<file path="src/rtl/mc_pkg.sv">
// mc_pkg: shared constants for the multicycle MIPS control unit.
//   - FSM state encodings (fit in a 4-bit state register)
//   - opcode / funct field values
//   - ALU function codes and aluop codes
//   - is_retire_state(): states whose exit retires an instruction
package mc_pkg;

   // FSM state encodings (legacy-compatible numeric values)
   localparam logic [3:0] S_FETCH   = 4'd0;
   localparam logic [3:0] S_DECODE  = 4'd1;
   localparam logic [3:0] S_MEMADR  = 4'd2;
   localparam logic [3:0] S_MEMRD   = 4'd3;
   localparam logic [3:0] S_MEMWB   = 4'd4;
   localparam logic [3:0] S_MEMWR   = 4'd5;
   localparam logic [3:0] S_RTYPEEX = 4'd6;
   localparam logic [3:0] S_RTYPEWB = 4'd7;
   localparam logic [3:0] S_BEQEX   = 4'd8;
   localparam logic [3:0] S_ADDIEX  = 4'd9;
   localparam logic [3:0] S_ADDIWB  = 4'd10;
   localparam logic [3:0] S_JEX     = 4'd11;
   localparam logic [3:0] S_BNEEX   = 4'd12;

   // Opcodes, instr[31:26]
   localparam logic [5:0] OP_LW    = 6'b100011;
   localparam logic [5:0] OP_SW    = 6'b101011;
   localparam logic [5:0] OP_RTYPE = 6'b000000;
   localparam logic [5:0] OP_BEQ   = 6'b000100;
   localparam logic [5:0] OP_ADDI  = 6'b001000;
   localparam logic [5:0] OP_J     = 6'b000010;
   localparam logic [5:0] OP_BNE   = 6'b000101;

   // R-type funct codes, instr[5:0]
   localparam logic [5:0] FN_ADD = 6'b100000;
   localparam logic [5:0] FN_SUB = 6'b100010;
   localparam logic [5:0] FN_AND = 6'b100100;
   localparam logic [5:0] FN_OR  = 6'b100101;
   localparam logic [5:0] FN_SLT = 6'b101010;

   // ALU function select
   localparam logic [2:0] ALU_AND = 3'b000;
   localparam logic [2:0] ALU_OR  = 3'b001;
   localparam logic [2:0] ALU_ADD = 3'b010;
   localparam logic [2:0] ALU_SUB = 3'b110;
   localparam logic [2:0] ALU_SLT = 3'b111;

   // aluop from the FSM to the ALU sub-decoder
   localparam logic [1:0] ALUOP_ADD   = 2'b00;
   localparam logic [1:0] ALUOP_SUB   = 2'b01;
   localparam logic [1:0] ALUOP_FUNCT = 2'b10;

   // Final states always return to FETCH, so leaving one retires an instruction.
   function automatic logic is_retire_state(input logic [3:0] s);
      return (s == S_MEMWB)   || (s == S_MEMWR)  || (s == S_RTYPEWB) ||
             (s == S_ADDIWB)  || (s == S_BEQEX)  || (s == S_JEX)     ||
             (s == S_BNEEX);
   endfunction

endpackage

</file>
<file path="src/rtl/mc_controller_if.sv">
// mc_controller_if: control-unit <-> datapath signal bundle.
//   master : control unit side (takes op/funct/zero/mem_ready, drives strobes)
//   slave  : datapath side (mirror image)
//   CNT_W  : width of the retired-instruction counter
interface mc_controller_if #(parameter int unsigned CNT_W = 32);
   logic [5:0]       op;
   logic [5:0]       funct;
   logic             zero;
   logic             mem_ready;
   logic [2:0]       alucontrol;
   logic             alusrca;
   logic [1:0]       alusrcb;
   logic [1:0]       pcsrc;
   logic             iord;
   logic             memtoreg;
   logic             regdst;
   logic             irwrite;
   logic             memwrite;
   logic             regwrite;
   logic             pcen;
   logic             illegal_op;
   logic [CNT_W-1:0] instr_count;

   modport master (
      input  op, funct, zero, mem_ready,
      output alucontrol, alusrca, alusrcb, pcsrc, iord, memtoreg, regdst,
             irwrite, memwrite, regwrite, pcen, illegal_op, instr_count
   );

   modport slave (
      output op, funct, zero, mem_ready,
      input  alucontrol, alusrca, alusrcb, pcsrc, iord, memtoreg, regdst,
             irwrite, memwrite, regwrite, pcen, illegal_op, instr_count
   );
endinterface

</file>
<file path="src/rtl/mc_controller_alu_decoder.sv">
// alu_decoder: maps aluop (from the FSM) and funct (instr[5:0]) to the
// 3-bit ALU function select. Purely combinational.
//   aluop_i      : 00 add, 01 sub, 10 decode funct
//   funct_i      : R-type funct field
//   alucontrol_o : ALU f code
module alu_decoder
   import mc_pkg::*;
(
   input  logic [1:0] aluop_i,
   input  logic [5:0] funct_i,
   output logic [2:0] alucontrol_o
);

   always_comb begin
      alucontrol_o = ALU_AND;
      case (aluop_i)
         ALUOP_ADD: alucontrol_o = ALU_ADD;
         ALUOP_SUB: alucontrol_o = ALU_SUB;
         default: begin
            case (funct_i)
               FN_ADD:  alucontrol_o = ALU_ADD;
               FN_SUB:  alucontrol_o = ALU_SUB;
               FN_AND:  alucontrol_o = ALU_AND;
               FN_OR:   alucontrol_o = ALU_OR;
               FN_SLT:  alucontrol_o = ALU_SLT;
               default: alucontrol_o = ALU_AND;
            endcase
         end
      endcase
   end

endmodule

</file>
<file path="src/rtl/mc_controller.sv">
// mc_controller: multicycle MIPS control unit (Moore FSM) with a memory-ready
// handshake and a retired-instruction counter.
//   clk      : rising-edge clock
//   reset_n  : asynchronous active-low reset
//   bus      : mc_controller_if.master (op/funct/zero/mem_ready in; ALU select,
//              mux selects, write strobes, illegal_op, instr_count out)
// Parameters: STATE_W (state register width), CNT_W (counter width).
// Optional feature: define MC_CTRL_BNE_EN to add the BNE instruction (BNEEX).
module mc_controller
   import mc_pkg::*;
#(
   parameter int unsigned STATE_W = 4,
   parameter int unsigned CNT_W   = 32
) (
   input  logic           clk,
   input  logic           reset_n,
   mc_controller_if.master bus
);

   logic [STATE_W-1:0] state_q, state_d;
   logic [CNT_W-1:0]   cnt_q, cnt_d;
   logic               illegal_q, illegal_d;

   logic [1:0] aluop;
   logic       alusrca, iord, memtoreg, regdst;
   logic [1:0] alusrcb, pcsrc;
   logic       irwrite, memwrite, regwrite, pcwrite, branch;
`ifdef MC_CTRL_BNE_EN
   logic       bne;
`endif

   // Next-state logic
   always_comb begin
      state_d   = state_q;
      illegal_d = 1'b0;
      case (state_q)
         S_FETCH:  if (bus.mem_ready) state_d = S_DECODE;
         S_DECODE: begin
            case (bus.op)
               OP_LW, OP_SW: state_d = S_MEMADR;
               OP_RTYPE:     state_d = S_RTYPEEX;
               OP_BEQ:       state_d = S_BEQEX;
               OP_ADDI:      state_d = S_ADDIEX;
               OP_J:         state_d = S_JEX;
`ifdef MC_CTRL_BNE_EN
               OP_BNE:       state_d = S_BNEEX;
`endif
               default: begin
                  state_d   = S_FETCH;
                  illegal_d = 1'b1;
               end
            endcase
         end
         S_MEMADR:  state_d = (bus.op == OP_LW) ? S_MEMRD : S_MEMWR;
         S_MEMRD:   if (bus.mem_ready) state_d = S_MEMWB;
         S_RTYPEEX: state_d = S_RTYPEWB;
         S_ADDIEX:  state_d = S_ADDIWB;
         default:   state_d = S_FETCH;
      endcase
   end

   // Moore outputs
   always_comb begin
      aluop    = ALUOP_ADD;
      alusrca  = 1'b0;
      alusrcb  = 2'b00;
      pcsrc    = 2'b00;
      iord     = 1'b0;
      memtoreg = 1'b0;
      regdst   = 1'b0;
      irwrite  = 1'b0;
      memwrite = 1'b0;
      regwrite = 1'b0;
      pcwrite  = 1'b0;
      branch   = 1'b0;
`ifdef MC_CTRL_BNE_EN
      bne      = 1'b0;
`endif
      case (state_q)
         S_FETCH: begin
            alusrcb = 2'b01;
            irwrite = bus.mem_ready;
            pcwrite = bus.mem_ready;
         end
         S_DECODE: alusrcb = 2'b11;
         S_MEMADR, S_ADDIEX: begin
            alusrca = 1'b1;
            alusrcb = 2'b10;
         end
         S_MEMRD: iord = 1'b1;
         S_MEMWB: begin
            memtoreg = 1'b1;
            regwrite = 1'b1;
         end
         S_MEMWR: begin
            iord     = 1'b1;
            memwrite = 1'b1;
         end
         S_RTYPEEX: begin
            alusrca = 1'b1;
            aluop   = ALUOP_FUNCT;
         end
         S_RTYPEWB: begin
            regdst   = 1'b1;
            regwrite = 1'b1;
         end
         S_BEQEX: begin
            alusrca = 1'b1;
            aluop   = ALUOP_SUB;
            pcsrc   = 2'b01;
            branch  = 1'b1;
         end
`ifdef MC_CTRL_BNE_EN
         S_BNEEX: begin
            alusrca = 1'b1;
            aluop   = ALUOP_SUB;
            pcsrc   = 2'b01;
            bne     = 1'b1;
         end
`endif
         S_ADDIWB: regwrite = 1'b1;
         S_JEX: begin
            pcsrc   = 2'b10;
            pcwrite = 1'b1;
         end
         default: ;
      endcase
   end

   alu_decoder u_alu_dec (
      .aluop_i      (aluop),
      .funct_i      (bus.funct),
      .alucontrol_o (bus.alucontrol)
   );

   // Counter advances when leaving a final state; the illegal-op return
   // leaves DECODE, which is not final, so it is never counted.
   always_comb begin
      cnt_d = cnt_q;
      if (is_retire_state(state_q)) cnt_d = cnt_q + CNT_W'(1);
   end

   always_ff @(posedge clk or negedge reset_n) begin
      if (!reset_n) begin
         state_q   <= S_FETCH;
         cnt_q     <= '0;
         illegal_q <= 1'b0;
      end else begin
         state_q   <= state_d;
         cnt_q     <= cnt_d;
         illegal_q <= illegal_d;
      end
   end

   assign bus.alusrca     = alusrca;
   assign bus.alusrcb     = alusrcb;
   assign bus.pcsrc       = pcsrc;
   assign bus.iord        = iord;
   assign bus.memtoreg    = memtoreg;
   assign bus.regdst      = regdst;
   // Write strobes are gated by reset_n so nothing fires while held in reset,
   // even though FETCH's strobes otherwise follow mem_ready combinationally.
   assign bus.irwrite     = reset_n & irwrite;
   assign bus.memwrite    = reset_n & memwrite;
   assign bus.regwrite    = reset_n & regwrite;
`ifdef MC_CTRL_BNE_EN
   assign bus.pcen        = reset_n & (pcwrite | (branch & bus.zero) | (bne & ~bus.zero));
`else
   assign bus.pcen        = reset_n & (pcwrite | (branch & bus.zero));
`endif
   assign bus.illegal_op  = illegal_q;
   assign bus.instr_count = cnt_q;

endmodule

</file>
<file path="src/flat_wrapper.sv">
// flat-port wrapper written by rule: the top's interface ports become plain ports
module mc_controller_flat import mc_pkg::*;
#(
   parameter int unsigned STATE_W = 4,
   parameter int unsigned CNT_W   = 32
)
  (clk, reset_n, bus_op, bus_funct, bus_zero, bus_mem_ready, bus_alucontrol, bus_alusrca, bus_alusrcb, bus_pcsrc, bus_iord, bus_memtoreg, bus_regdst, bus_irwrite, bus_memwrite, bus_regwrite, bus_pcen, bus_illegal_op, bus_instr_count);
  mc_controller_if #(.CNT_W(CNT_W)) bus_i ();
  input  logic clk;
  input  logic reset_n;
  input wire logic [$bits(bus_i.op)-1:0] bus_op;
  input wire logic [$bits(bus_i.funct)-1:0] bus_funct;
  input wire logic [$bits(bus_i.zero)-1:0] bus_zero;
  input wire logic [$bits(bus_i.mem_ready)-1:0] bus_mem_ready;
  output wire logic [$bits(bus_i.alucontrol)-1:0] bus_alucontrol;
  output wire logic [$bits(bus_i.alusrca)-1:0] bus_alusrca;
  output wire logic [$bits(bus_i.alusrcb)-1:0] bus_alusrcb;
  output wire logic [$bits(bus_i.pcsrc)-1:0] bus_pcsrc;
  output wire logic [$bits(bus_i.iord)-1:0] bus_iord;
  output wire logic [$bits(bus_i.memtoreg)-1:0] bus_memtoreg;
  output wire logic [$bits(bus_i.regdst)-1:0] bus_regdst;
  output wire logic [$bits(bus_i.irwrite)-1:0] bus_irwrite;
  output wire logic [$bits(bus_i.memwrite)-1:0] bus_memwrite;
  output wire logic [$bits(bus_i.regwrite)-1:0] bus_regwrite;
  output wire logic [$bits(bus_i.pcen)-1:0] bus_pcen;
  output wire logic [$bits(bus_i.illegal_op)-1:0] bus_illegal_op;
  output wire logic [$bits(bus_i.instr_count)-1:0] bus_instr_count;
  assign bus_i.op = bus_op;
  assign bus_i.funct = bus_funct;
  assign bus_i.zero = bus_zero;
  assign bus_i.mem_ready = bus_mem_ready;
  assign bus_alucontrol = bus_i.alucontrol;
  assign bus_alusrca = bus_i.alusrca;
  assign bus_alusrcb = bus_i.alusrcb;
  assign bus_pcsrc = bus_i.pcsrc;
  assign bus_iord = bus_i.iord;
  assign bus_memtoreg = bus_i.memtoreg;
  assign bus_regdst = bus_i.regdst;
  assign bus_irwrite = bus_i.irwrite;
  assign bus_memwrite = bus_i.memwrite;
  assign bus_regwrite = bus_i.regwrite;
  assign bus_pcen = bus_i.pcen;
  assign bus_illegal_op = bus_i.illegal_op;
  assign bus_instr_count = bus_i.instr_count;
  mc_controller #(.STATE_W(STATE_W), .CNT_W(CNT_W)) u_core (.clk(clk), .reset_n(reset_n), .bus(bus_i));
endmodule
</file>
<file path="config.mk">
export PLATFORM = asap7
export DESIGN_NAME = mc_controller_flat
export DESIGN_NICKNAME = d
export VERILOG_FILES = /design/src/rtl/mc_pkg.sv /design/src/rtl/mc_controller_if.sv /design/src/rtl/mc_controller_alu_decoder.sv /design/src/rtl/mc_controller.sv /design/src/flat_wrapper.sv
export SDC_FILE = /design/constraint.sdc
export NUM_CORES = 1
export LEC_CHECK = 0
export BUFFER_PORTS_ARGS = -buffer_cell BUFx2_ASAP7_75t_R
export CAP_MARGIN = 20
export CORE_UTILIZATION = 59
export CORNER = BC
export DETAILED_ROUTE_END_ITERATION = 8
export PLACE_DENSITY = 0.84
export SETUP_SLACK_MARGIN = 50.0
export SYNTH_ARGS = -nofsm -noshare
export SYNTH_HDL_FRONTEND = slang
export SYNTH_SLANG_ARGS = --single-unit
export TNS_END_PERCENT = 5
</file>
<file path="constraint.sdc">
# times in ps, capacitances in fF
create_clock -name clk -period 565 [get_ports clk]
set_input_delay 113 -clock clk [delete_from_list [all_inputs] [get_ports clk]]
set_output_delay 113 -clock clk [all_outputs]
set_load 5 [all_outputs]
</file>
==> results of run 1 <==
-- through the flow --
step / hold slack (ps) / total power [µW] / instance area, µm² / utilization [%]
global route: 49.4 / 204 / 41.7 / 76.2
floorplan: 52.1 / 128 / 35.5 / -
detailed placement: 46.4 / 146 / 41.1 / 75.1
global placement: 45.3 / 145 / 41.1 / 75.1
CTS: 46.6 / 198 / 41.7 / 76.2
finish: 46.7 / 198 / 41.7 / 76.2
-- per-layer routing --
layer | global-route usage, % | wire, µm
M7 | 0 | 0
M2 | 17.4 | 194
M3 | 19.0 | 327
M6 | 0 | 0
M4 | 3.24 | 65
M5 | 3.67 | 33
-- path summary, 6_finish.rpt --
path / startpoint / end / cells past startpoint
setup / recovery: u_core.state_q[1]$_DFFE_PN0P_ / bus_regwrite / 6
hold / removal: u_core.bus.instr_count[22]$_DFFE_PN0P_ / u_core.bus.instr_count[22]$_DFFE_PN0P_ / 2
setup reg to reg: u_core.state_q[1]$_DFFE_PN0P_ / u_core.bus.instr_count[11]$_DFFE_PN0P_ / 5
hold reg to reg: u_core.bus.instr_count[22]$_DFFE_PN0P_ / u_core.bus.instr_count[22]$_DFFE_PN0P_ / 2
max in group asynchronous: reset_n / u_core.bus.instr_count[14]$_DFFE_PN0P_ / 1
min in group asynchronous: reset_n / u_core.bus.instr_count[27]$_DFFE_PN0P_ / 1
-- state kept, by name (all words and copies together) (netlist names) --
register                cells
u_core.bus.illegal_op       1
u_core.bus.instr_count     32
u_core.state_q              4
-- Yosys cell counts (all sizes together) --
master and n:
OR5 12, AO33 1, OAI21 3, TIEHI 1, OAI22 1, BUF 6
NOR3 1, AO32 1, XOR2 2, DFFASRHQN 37, INV 41, OA21 6
AO221 1, AO22 1, AO21 10, NAND3 1, AND4 4, OR3 16
NOR2 11, AO31 1, NAND2 3, AND3 11, XNOR2 31, AND2 11
OR4 17, OR2 10
-- worst reg2reg max path, stage delays in order, from the launching register on --
cell and delay (ps):
DFFASRHQNx1 76, INVx1 37, AO31x2 28, OR3x1 40
OR5x1 39, XNOR2x2 22
-- power by group through the flow --
stage / clock network (µW) / logic (µW) / registers (µW)
floorplan: 0 / 53.7 / 74.6
global placement: 0 / 66.5 / 79.0
detailed placement: 0 / 66.9 / 79.1
CTS: 53.7 / 67.1 / 77.0
global route: 56.6 / 69.9 / 77.7
finish: 53.7 / 67.0 / 77.1
-- cell families (layout without fill, tap and decap cells) --
| kind of cell | Yosys count | in the layout |
|---|---|---|
| buffers and inverters | 47 | 110 |
| flip-flops | 37 | 37 |
| AND/OR/NAND/NOR | 97 | 97 |
| AO/OA/AOI/OAI | 25 | 25 |
| other | 1 | 37 |
| XOR/XNOR | 33 | 33 |
-- cell type report --
cell class,instances,area [µm²],area share (%)
Clock buffer,6,0.598,1.43
Inverter,41,1.79,4.30
Multi-Input combinational cell,155,17.5,42.0
Sequential cell,37,14.0,33.6
Tap cell,54,1.57,3.77
Tie cell,37,1.62,3.88
Timing Repair Buffer,63,4.59,11.0
-- layout by cell type (no fill, tap or decap), types with 2 or more instances in the layout --
master and instances:
OR5x1 12, OR2x2 10, OA21x2 6, TIEHIx1 37
XNOR2x1 6, XOR2x2 2, AND4x1 4, OAI21x1 3
INVx1 41, OR4x2 5, OR3x1 15, BUFx2 68
NAND2x1 3, AND2x2 11, XNOR2x2 25, AND3x1 11
DFFASRHQNx1 37, AO21x1 10, NOR2x1 11, OR4x1 12
==> flow_summary_export.csv, run 1 <==
group,metric,value,unit
critical_path,worst-path-max-fanout,13,
drt,drt_pass1_iterations,4,
sta,maxSlewHeadroom,58.4,%
layout,fillers,314,
sta,worst_slew_pin_slew,133,ps
die,die_h,9.58,µm
clocking,clockBufferDepth,2,
yosys,yosysTopAreaCell,"DFFASRHQNx1",
drt,drc_errors,0,
yosys,netlist_area,33.9,µm²
sta,worst_clock_skew,4.69,ps
clocking,cts_resized,0,
power,p_int,120,µW
sta,post-route-period-util,61.9,%
yosys,synth_compound_area_share,8.13,%
drt,wire_per_inst,1.58,µm
die,top_level_ports,64,
sta,setup_violations,0,
critical_path,critical_path_buf_inv_count,2,
clocking,clock_latency,38,ps
power,netSwitchingFraction,39.1,%
sta,drv_slew,0,
yosys,synth_comb_area_leader,"simple AND/OR/NAND/NOR gates",
critical_path,critPathLaunchType,"register",
power,p_leak,0.0220,µW
yosys,syn_inst,240,
critical_path,crit_family,"flip-flops",
critical_path,end_kind,"output port",
drt,routed_wl,621,µm
grt,grt_pass1_vias,2455,
status,outcome,"finished, final reports clean",
layout,final_nets,356,
yosys,synth-simple-area-share,27.7,%
yosys,synth.yosys.warnings,1,
grt,grt_pass1_wl,1.05,mm
layout,drive_gt1_share,38.6,%
critical_path,cp.required,452,ps
yosys,synthXorXnorAreaFrac,15.9,%
yosys,ys_seq_area_share,41.4,%
layout,antenna_cells,0,
layout,finalNonFillerCells,393,
placement,dpl.hpwl,489,µm
yosys,synthTopCellsByArea,"DFFASRHQNx1 41%, XNOR2x2 12%, INVx1 5.3%, OR5x1 4.1%, OR3x1 3.9%",
drt,vias,2532,
power,power_density,4740,nW/µm²
sta,rsz0062_at_grt,"false",
min_path,hold_path_class,"register to register",
critical_path,cpPeakStageDelay,76,ps
die,start_util,61.9,%
critical_path,path_cells,"INVx1, AND3x1, AO21x1, AO21x1, AND2x2, BUFx2",
critical_path,crit_type,"register to output port",
run,max_cap_viol_count,0,
layout,syn2layout_area_growth,23.1,%
clocking,htreeDepth,2,
grt,grt.total_usage,8.86,%
die,num_rows,27,
yosys,yosys.cell_types.count,31,
critical_path,reg2reg_slack,313,ps
die,dieArea,91.8,µm²
clocking,clk_pin_slew,20,ps
sta,fmax,2860,MHz
critical_path,cp_common_cell,"AO21x1",
yosys,synth-adder-area-share,0,%
placement,place_inst,387,
clocking,postCtsSetupBuffers,0,
grt,overflow,0,
sta,hold_viol,0,
power,pwr-share-seq,39.0,%
placement,pre_cts_ws,226,ps
grt,grt_max_degree,42,
critical_path,cp.arrival,237,ps
sta,finalWorstSetupSlack,215,ps
power,clockPowerShare,27.2,%
power,p_switching,77.3,µW
clocking,cts.sinks,37,
power,ir_drop,1.61,mV
die,core_region_area,54.7,µm²
clocking,ctsHoldBuffers,0,
sta,fin_crit,350,ps
sta,tns,0,ps
drt,drtIter0Drc,19,
yosys,synth-seq-cells,37,
clocking,cts-root-buf,"BUFx2",
critical_path,crit_slowest_cell,"DFFASRHQNx1",
power,pwr-share-comb,33.8,%
placement,gp_congestion,0.569,
clocking,cts_made_buffers,5,
yosys,yosysTopAreaCellShare,41.4,%
placement,port_buffers,63,
drt,viasPerCell,6.44,
die,die_x,9.58,µm
clocking,cts_tree,"done",
yosys,syn_avg_cell_area,0.141,µm²
drt,drt.antenna.violating_nets,0,
(Power assumes the default switching activity.)
==> run 2, diff against run 1 <==
--- a/config.mk
+++ b/config.mk
@@ -5,12 +5,13 @@
 export SDC_FILE = /design/constraint.sdc
 export NUM_CORES = 1
 export LEC_CHECK = 0
+export ABC_AREA = 1
 export BUFFER_PORTS_ARGS = -buffer_cell BUFx2_ASAP7_75t_R
 export CAP_MARGIN = 20
-export CORE_UTILIZATION = 59
+export CORE_UTILIZATION = 56
 export CORNER = BC
 export DETAILED_ROUTE_END_ITERATION = 8
-export PLACE_DENSITY = 0.84
+export PLACE_DENSITY = 0.79
 export SETUP_SLACK_MARGIN = 50.0
 export SYNTH_ARGS = -nofsm -noshare
 export SYNTH_HDL_FRONTEND = slang
==> constraint.sdc (replaced) <==
# times in ps, capacitances in fF
create_clock -name clk -period 330 [get_ports clk]
set_input_delay 66 -clock clk [delete_from_list [all_inputs] [get_ports clk]]
set_output_delay 66 -clock clk [all_outputs]
set_load 5 [all_outputs]
==> flow_summary_export.csv, run 2 <==
group,metric,value,unit
status,outcome,"finished, final reports clean",
grt,overflow,0,
layout,final-seq-area,14.0,µm²
critical_path,crit_type,"register to output port",
drt,drt_pass1_iterations,4,
critical_path,path_cells,"BUFx3, AND2x2, AND2x2, AND3x1, AO21x1, BUFx2",
clocking,htreeDepth,2,
clocking,clock_latency,40,ps
sta,worst_clock_skew,4.26,ps
clocking,cts.sinks,37,
layout,syn2layout_area_growth,22.7,%
critical_path,critPathLaunch,"u_core.state_q[2]$_DFFE_PN0P_",
drt,viasPerCell,5.88,
drt,routed_wl,728,µm
power,finalPower,349,µW
yosys,yosysTopAreaCell,"DFFASRHQNx1",
min_path,hold_path_class,"input pin to asynchronous set/reset pin",
grt,grt_pass1_wl,1.20,mm
critical_path,cp_common_cell,"AND2x2",
grt,grt_max_degree,23,
layout,drive_gt1_share,30.1,%
sta,fin_crit,269,ps
die,die_h,10.4,µm
clocking,cts_made_buffers,5,
placement,gp_congestion,0.555,
sta,setup_violations,0,
critical_path,critical_path_buf_inv_count,2,
critical_path,r2r-end,"u_core.bus.instr_count[31]$_DFFE_PN0P_",
drt,wire_per_inst,1.50,µm
critical_path,cpPeakStageDelay,50,ps
drt,drt-m2-wl,260,µm
power,pwr-share-comb,37.8,%
power,p_int,192,µW
layout,layout_common_cells,"68 x BUFx2, 58 x INVx1, 54 x NOR2x1, 39 x NAND2x1",
layout,mostFrequentLayoutCell,"BUFx2",
critical_path,reg2reg_slack,94,ps
critical_path,critPathLaunchType,"register",
power,ir_drop,2.16,mV
yosys,netlist_area,39.6,µm²
layout,antenna_cells,0,
yosys,synth-seq-cells,37,
die,dieArea,108,µm²
sta,post-route-period-util,81.5,%
drt,drtIter0Drc,31,
critical_path,cp.required,264,ps
clocking,ctsHoldBuffers,0,
drt,vias,2850,
die,top_level_ports,64,
sta,tns,0,ps
sta,worst_slew_pin_slew,70.6,ps
die,die_x,10.4,µm
layout,multiInputGateArea,22.4,µm²
yosys,yosysMostFrequentCell,"INVx1",
layout,fillers,410,
drt,dr_wl_m4,61,µm
power,p_switching,157,µW
die,core_region_area,67.8,µm²
sta,rsz0062_at_grt,"false",
yosys,async_flop_share,100,%
run,max_cap_viol_count,0,
drt,drc_errors,0,
sta,maxSlewHeadroom,78.0,%
placement,dpl.hpwl,611,µm
critical_path,worstRegToRegCells,10,
clocking,clockBufferDepth,2,
sta,fmax,3720,MHz
critical_path,crit_slowest_cell,"DFFASRHQNx1",
grt,grt_pass1_vias,2787,
critical_path,rr_startpoint,"u_core.state_q[2]$_DFFE_PN0P_",
critical_path,end_kind,"output port",
clocking,clk_pin_slew,28,ps
clocking,cts_tree,"done",
grt,grt.total_usage,8.40,%
die,start_util,58.3,%
layout,fin_area,48.5,µm²
drt,drt.antenna.violating_nets,0,
yosys,syn_inst,313,
critical_path,cp.arrival,203,ps
layout,final_nets,440,
placement,dpl_cell_area,47.4,µm²
critical_path,crit_family,"simple AND/OR/NAND/NOR gates",
layout,largest_reg_flops,32,
critical_path,cp_num_cells,6,
yosys,syn_avg_cell_area,0.126,µm²
yosys,synthTopCellsByArea,"DFFASRHQNx1 35%, NOR2x1 12%, XOR2x2 8.9%, NAND2x1 8.6%, INVx1 6.4%",
die,num_rows,30,
drt,dr_wl_m3,374,µm
power,p_leak,0.0252,µW
power,netSwitchingFraction,45.0,%
sta,hold_viol,0,
yosys,ys_seq_area_share,35.5,%
yosys,synth_common_cells,"58 x INVx1, 54 x NOR2x1, 39 x NAND2x1",
clocking,cts-root-buf,"BUFx2",
yosys,synth.yosys.warnings,1,
yosys,yosys.cell_types.count,27,
placement,port_buffers,63,
yosys,synth_flop_cell,"DFFASRHQNx1",
sta,drv_slew,0,
yosys,yosysTopAreaCellShare,35.5,%
power,power_density,7200,nW/µm²
power,pwr-share-seq,36.8,%
critical_path,crit_end,"bus_pcen",
power,clockPowerShare,25.5,%
critical_path,worst-path-max-fanout,6,
[run 2: worst min-delay path by stage]
stage	from	endpoint	slack, ps	cells past startpoint
after floorplan	u_core.bus.instr_count[3]$_DFFE_PN0P_	u_core.bus.instr_count[3]$_DFFE_PN0P_	41	1
after global placement	u_core.bus.instr_count[3]$_DFFE_PN0P_	u_core.bus.instr_count[3]$_DFFE_PN0P_	43	1
after detailed placement	u_core.bus.instr_count[3]$_DFFE_PN0P_	u_core.bus.instr_count[3]$_DFFE_PN0P_	43	1
after CTS	reset_n	u_core.state_q[2]$_DFFE_PN0P_	31	1
after global routing	reset_n	u_core.state_q[2]$_DFFE_PN0P_	30	1
final	reset_n	u_core.state_q[2]$_DFFE_PN0P_	32	1
[run 2: power by group through the flow]
stage               sequential [µW]  clock [µW]  combinational, µW
CTS                             130        90.1                127
detailed placement              134           0                125
finish                          128        89.0                132
global placement                134           0                123
floorplan                       130           0               99.2
global route                    129        95.4                137
[run 2: kinds of logic (layout without fill, tap and decap cells)]
logic type	after synthesis	count (layout)	share of synthesized area [%]
AND/OR/NAND/NOR	156	156	37.9
buffers and inverters	63	139	7.74
flip-flops	37	37	35.5
AO/OA/AOI/OAI	31	31	8.55
XOR/XNOR	25	25	10.2
other	1	37	0.111
[run 2: timing repair]
item                                    4_1_cts  5_1_grt
setup buffers                                 2        4
endpoints found under the setup margin        4        2
resized for setup                             0        0
[run 2: metrics by stage]
stage | hold WS [ps] | setup slack (ps) | cells | utilization, %
floorplan | 41.1 | 102 | 349 | -
global placement | 42.9 | 86.9 | 470 | 69.6
detailed placement | 43.4 | 83.5 | 471 | 69.9
CTS | 31.3 | 51.0 | 481 | 71.1
global route | 29.9 | 52.6 | 485 | 71.6
finish | 31.9 | 61.2 | 485 | 71.6
[run 2: cell type report]
cell class	count	share of cell area, %
Clock buffer	5	0.751
Inverter	60	5.53
Timing Repair Buffer	71	11.1
Tap cell	60	3.61
Clock inverter	3	0.511
Sequential cell	37	28.9
Tie cell	37	3.34
Multi-Input combinational cell	212	46.2
[run 2: metal layers]
| metal | share of wire, % | GRT usage, % | up-vias |
|---|---|---|---|
| M1 | - | - | 1140 |
| M2 | 36 | 17.6 | 1501 |
| M3 | 51 | 17.8 | 168 |
| M4 | 8.4 | 2.44 | 41 |
| M5 | 4.4 | 3.04 | 0 |
| M6 | 0 | 0 | 0 |
| M7 | 0 | 0 | - |
==> run 3, diff against run 2 <==
==> constraint.sdc (replaced) <==
# times in ps, capacitances in fF
create_clock -name clk -period 263 [get_ports clk]
set_input_delay 52.6 -clock clk [delete_from_list [all_inputs] [get_ports clk]]
set_output_delay 52.6 -clock clk [all_outputs]
set_load 5 [all_outputs]
==> flow_summary_export.csv, run 3 (same netlist as run 2, synthesis figures left out) <==
group,metric,value,unit
sta,tns,0,ps
layout,fin_util,73.9,%
critical_path,critPathLaunchType,"register",
layout,largest_reg_flops,32,
sta,fmax,4100,MHz
grt,grt_pass1_vias,2843,
die,die_x,10.4,µm
layout,antenna_cells,0,
clocking,ctsHoldBuffers,0,
drt,drt.antenna.violating_nets,0,
min_path,hold_path_class,"input pin to asynchronous set/reset pin",
clocking,clockBufferDepth,2,
grt,grt-busiest-layer,"M3",
power,netSwitchingFraction,42.6,%
clocking,clk_pin_slew,27,ps
drt,drc_errors,0,
power,ir_drop,3.30,mV
die,top_level_ports,64,
drt,drt_pass1_iterations,5,
die,num_rows,30,
placement,place_inst,471,
critical_path,cp.arrival,191,ps
power,pwr-share-comb,39.3,%
power,p_leak,0.0272,µW
power,p_int,267,µW
drt,vias,2925,
sta,worst_clock_skew,4.36,ps
sta,hold_viol,0,
sta,setup_violations,0,
grt,grt_max_degree,26,
critical_path,worst-path-max-fanout,4,
critical_path,reg2reg_slack,26,ps
critical_path,cp.required,210,ps
clocking,cts_tree,"done",
placement,dpl.hpwl,606,µm
clocking,cts-root-buf,"BUFx2",
sta,post-route-period-util,92.8,%
power,p_switching,198,µW
grt,grt_use_m4,2.70,%
die,core_region_area,67.8,µm²
clocking,cts_made_buffers,5,
power,power_density,9280,nW/µm²
status,outcome,"finished, final reports clean",
grt,grt_util_m2,18.7,%
layout,finalNonFillerCells,495,
grt,overflow,0,
sta,drv_slew,0,
sta,maxSlewHeadroom,82.1,%
placement,pre_cts_ws,36.6,ps
layout,drive_gt1_share,33.8,%
die,die_h,10.4,µm
drt,viasPerCell,5.91,
layout,layout_common_cells,"66 x BUFx2, 55 x INVx1, 51 x NOR2x1",
layout,syn2layout_area_growth,26.6,%
clocking,htreeDepth,2,
die,dieArea,108,µm²
power,clockPowerShare,26.2,%
power,pwr-share-seq,34.5,%
die,start_util,58.3,%
placement,dpl_cell_area,47.3,µm²
placement,port_buffers,63,
drt,routed_wl,766,µm
sta,fin_crit,244,ps
drt,wire_per_inst,1.55,µm
clocking,cts.sinks,37,
grt,grt_util_m3,18.7,%
critical_path,crit_type,"register to output port",
critical_path,end_kind,"output port",
sta,worst_slew_pin_slew,57.2,ps
layout,final_nets,450,
layout,fin_area,50.1,µm²
placement,gp_congestion,0.579,
sta,rsz0062_at_grt,"true",
drt,drtIter0Drc,32,
sta,finalWorstSetupSlack,19.0,ps
run,max_cap_viol_count,0,
grt,grt.total_usage,8.84,%
grt,grt_pass1_wl,1.26,mm
clocking,clock_latency,40,ps
layout,mostFrequentLayoutCell,"BUFx2",
==> run 3: cell types whose count changed in the layout (fill, tap and decap cells not counted), sizes merged <==
cell  previous run  this run
INV             63        61
BUF             76        88
==> run 3: stage by stage <==
step	power [µW]	hold slack [ps]
finish	465	16.7
global route	479	15.3
CTS	461	16.5
detailed placement	324	43.9
global placement	323	43.8
floorplan	288	35.7
==> run 3: worst paths after layout <==
check	depth (start not counted)	end	startpoint
min in group clk	4	u_core.state_q[2]$_DFFE_PN0P_	bus_mem_ready
worst min-delay path	1	u_core.bus.instr_count[15]$_DFFE_PN0P_	reset_n
max in group asynchronous	2	u_core.bus.instr_count[24]$_DFFE_PN0P_	reset_n
worst min register to register	1	u_core.bus.instr_count[1]$_DFFE_PN0P_	u_core.bus.instr_count[1]$_DFFE_PN0P_
worst max register to register	9	u_core.bus.instr_count[4]$_DFFE_PN0P_	u_core.state_q[1]$_DFFE_PN0P_
worst max-delay path	7	bus_regwrite	u_core.state_q[1]$_DFFE_PN0P_
==> run 3: area by class of cell <==
| class | count | area (µm²) |
|---|---|---|
| fill | 398 | 17.7 |
| clock buffer | 7 | 0.612 |
| multi-input combinational | 212 | 22.9 |
| tap | 60 | 1.75 |
| tie | 37 | 1.62 |
| sequential | 37 | 14.0 |
| clock inverter | 1 | 0.0729 |
| timing repair buffer | 81 | 6.33 |
| inverter | 60 | 2.73 |
==> run 3: repair_timing <==
action | 4_1_cts | 5_1_grt
gates resized for setup | 13 | 2
setup buffers | 12 | 4
gates cloned | 0 | 0
setup endpoints to repair | 21 | 36
pin swaps | 7 | 3
==> run 3: power by group through the flow <==
stage / Sequential, µW / Combinational [µW] / Clock [µW]
finish: 160 / 183 / 122
global route: 161 / 189 / 129
CTS: 160 / 178 / 123
detailed placement: 168 / 157 / 0
global placement: 167 / 156 / 0
floorplan: 163 / 124 / 0
==> run 3: routing by layer <==
| metal | up-vias | routed length (µm) |
|---|---|---|
| M1 | 1160 | - |
| M2 | 1580 | 278 |
| M3 | 145 | 396 |
| M4 | 40 | 61 |
| M5 | 0 | 29 |
| M6 | 0 | 0 |
| M7 | - | 0 |
==> run 3: critical path, cell delays in order, from the launching register on <==
cell	delay, ps
DFFASRHQNx1	53
BUFx3	23
NOR2x2	10
INVx2	8
NOR2x1	11
AO21x1	16
OA21x2	17
BUFx6f	14
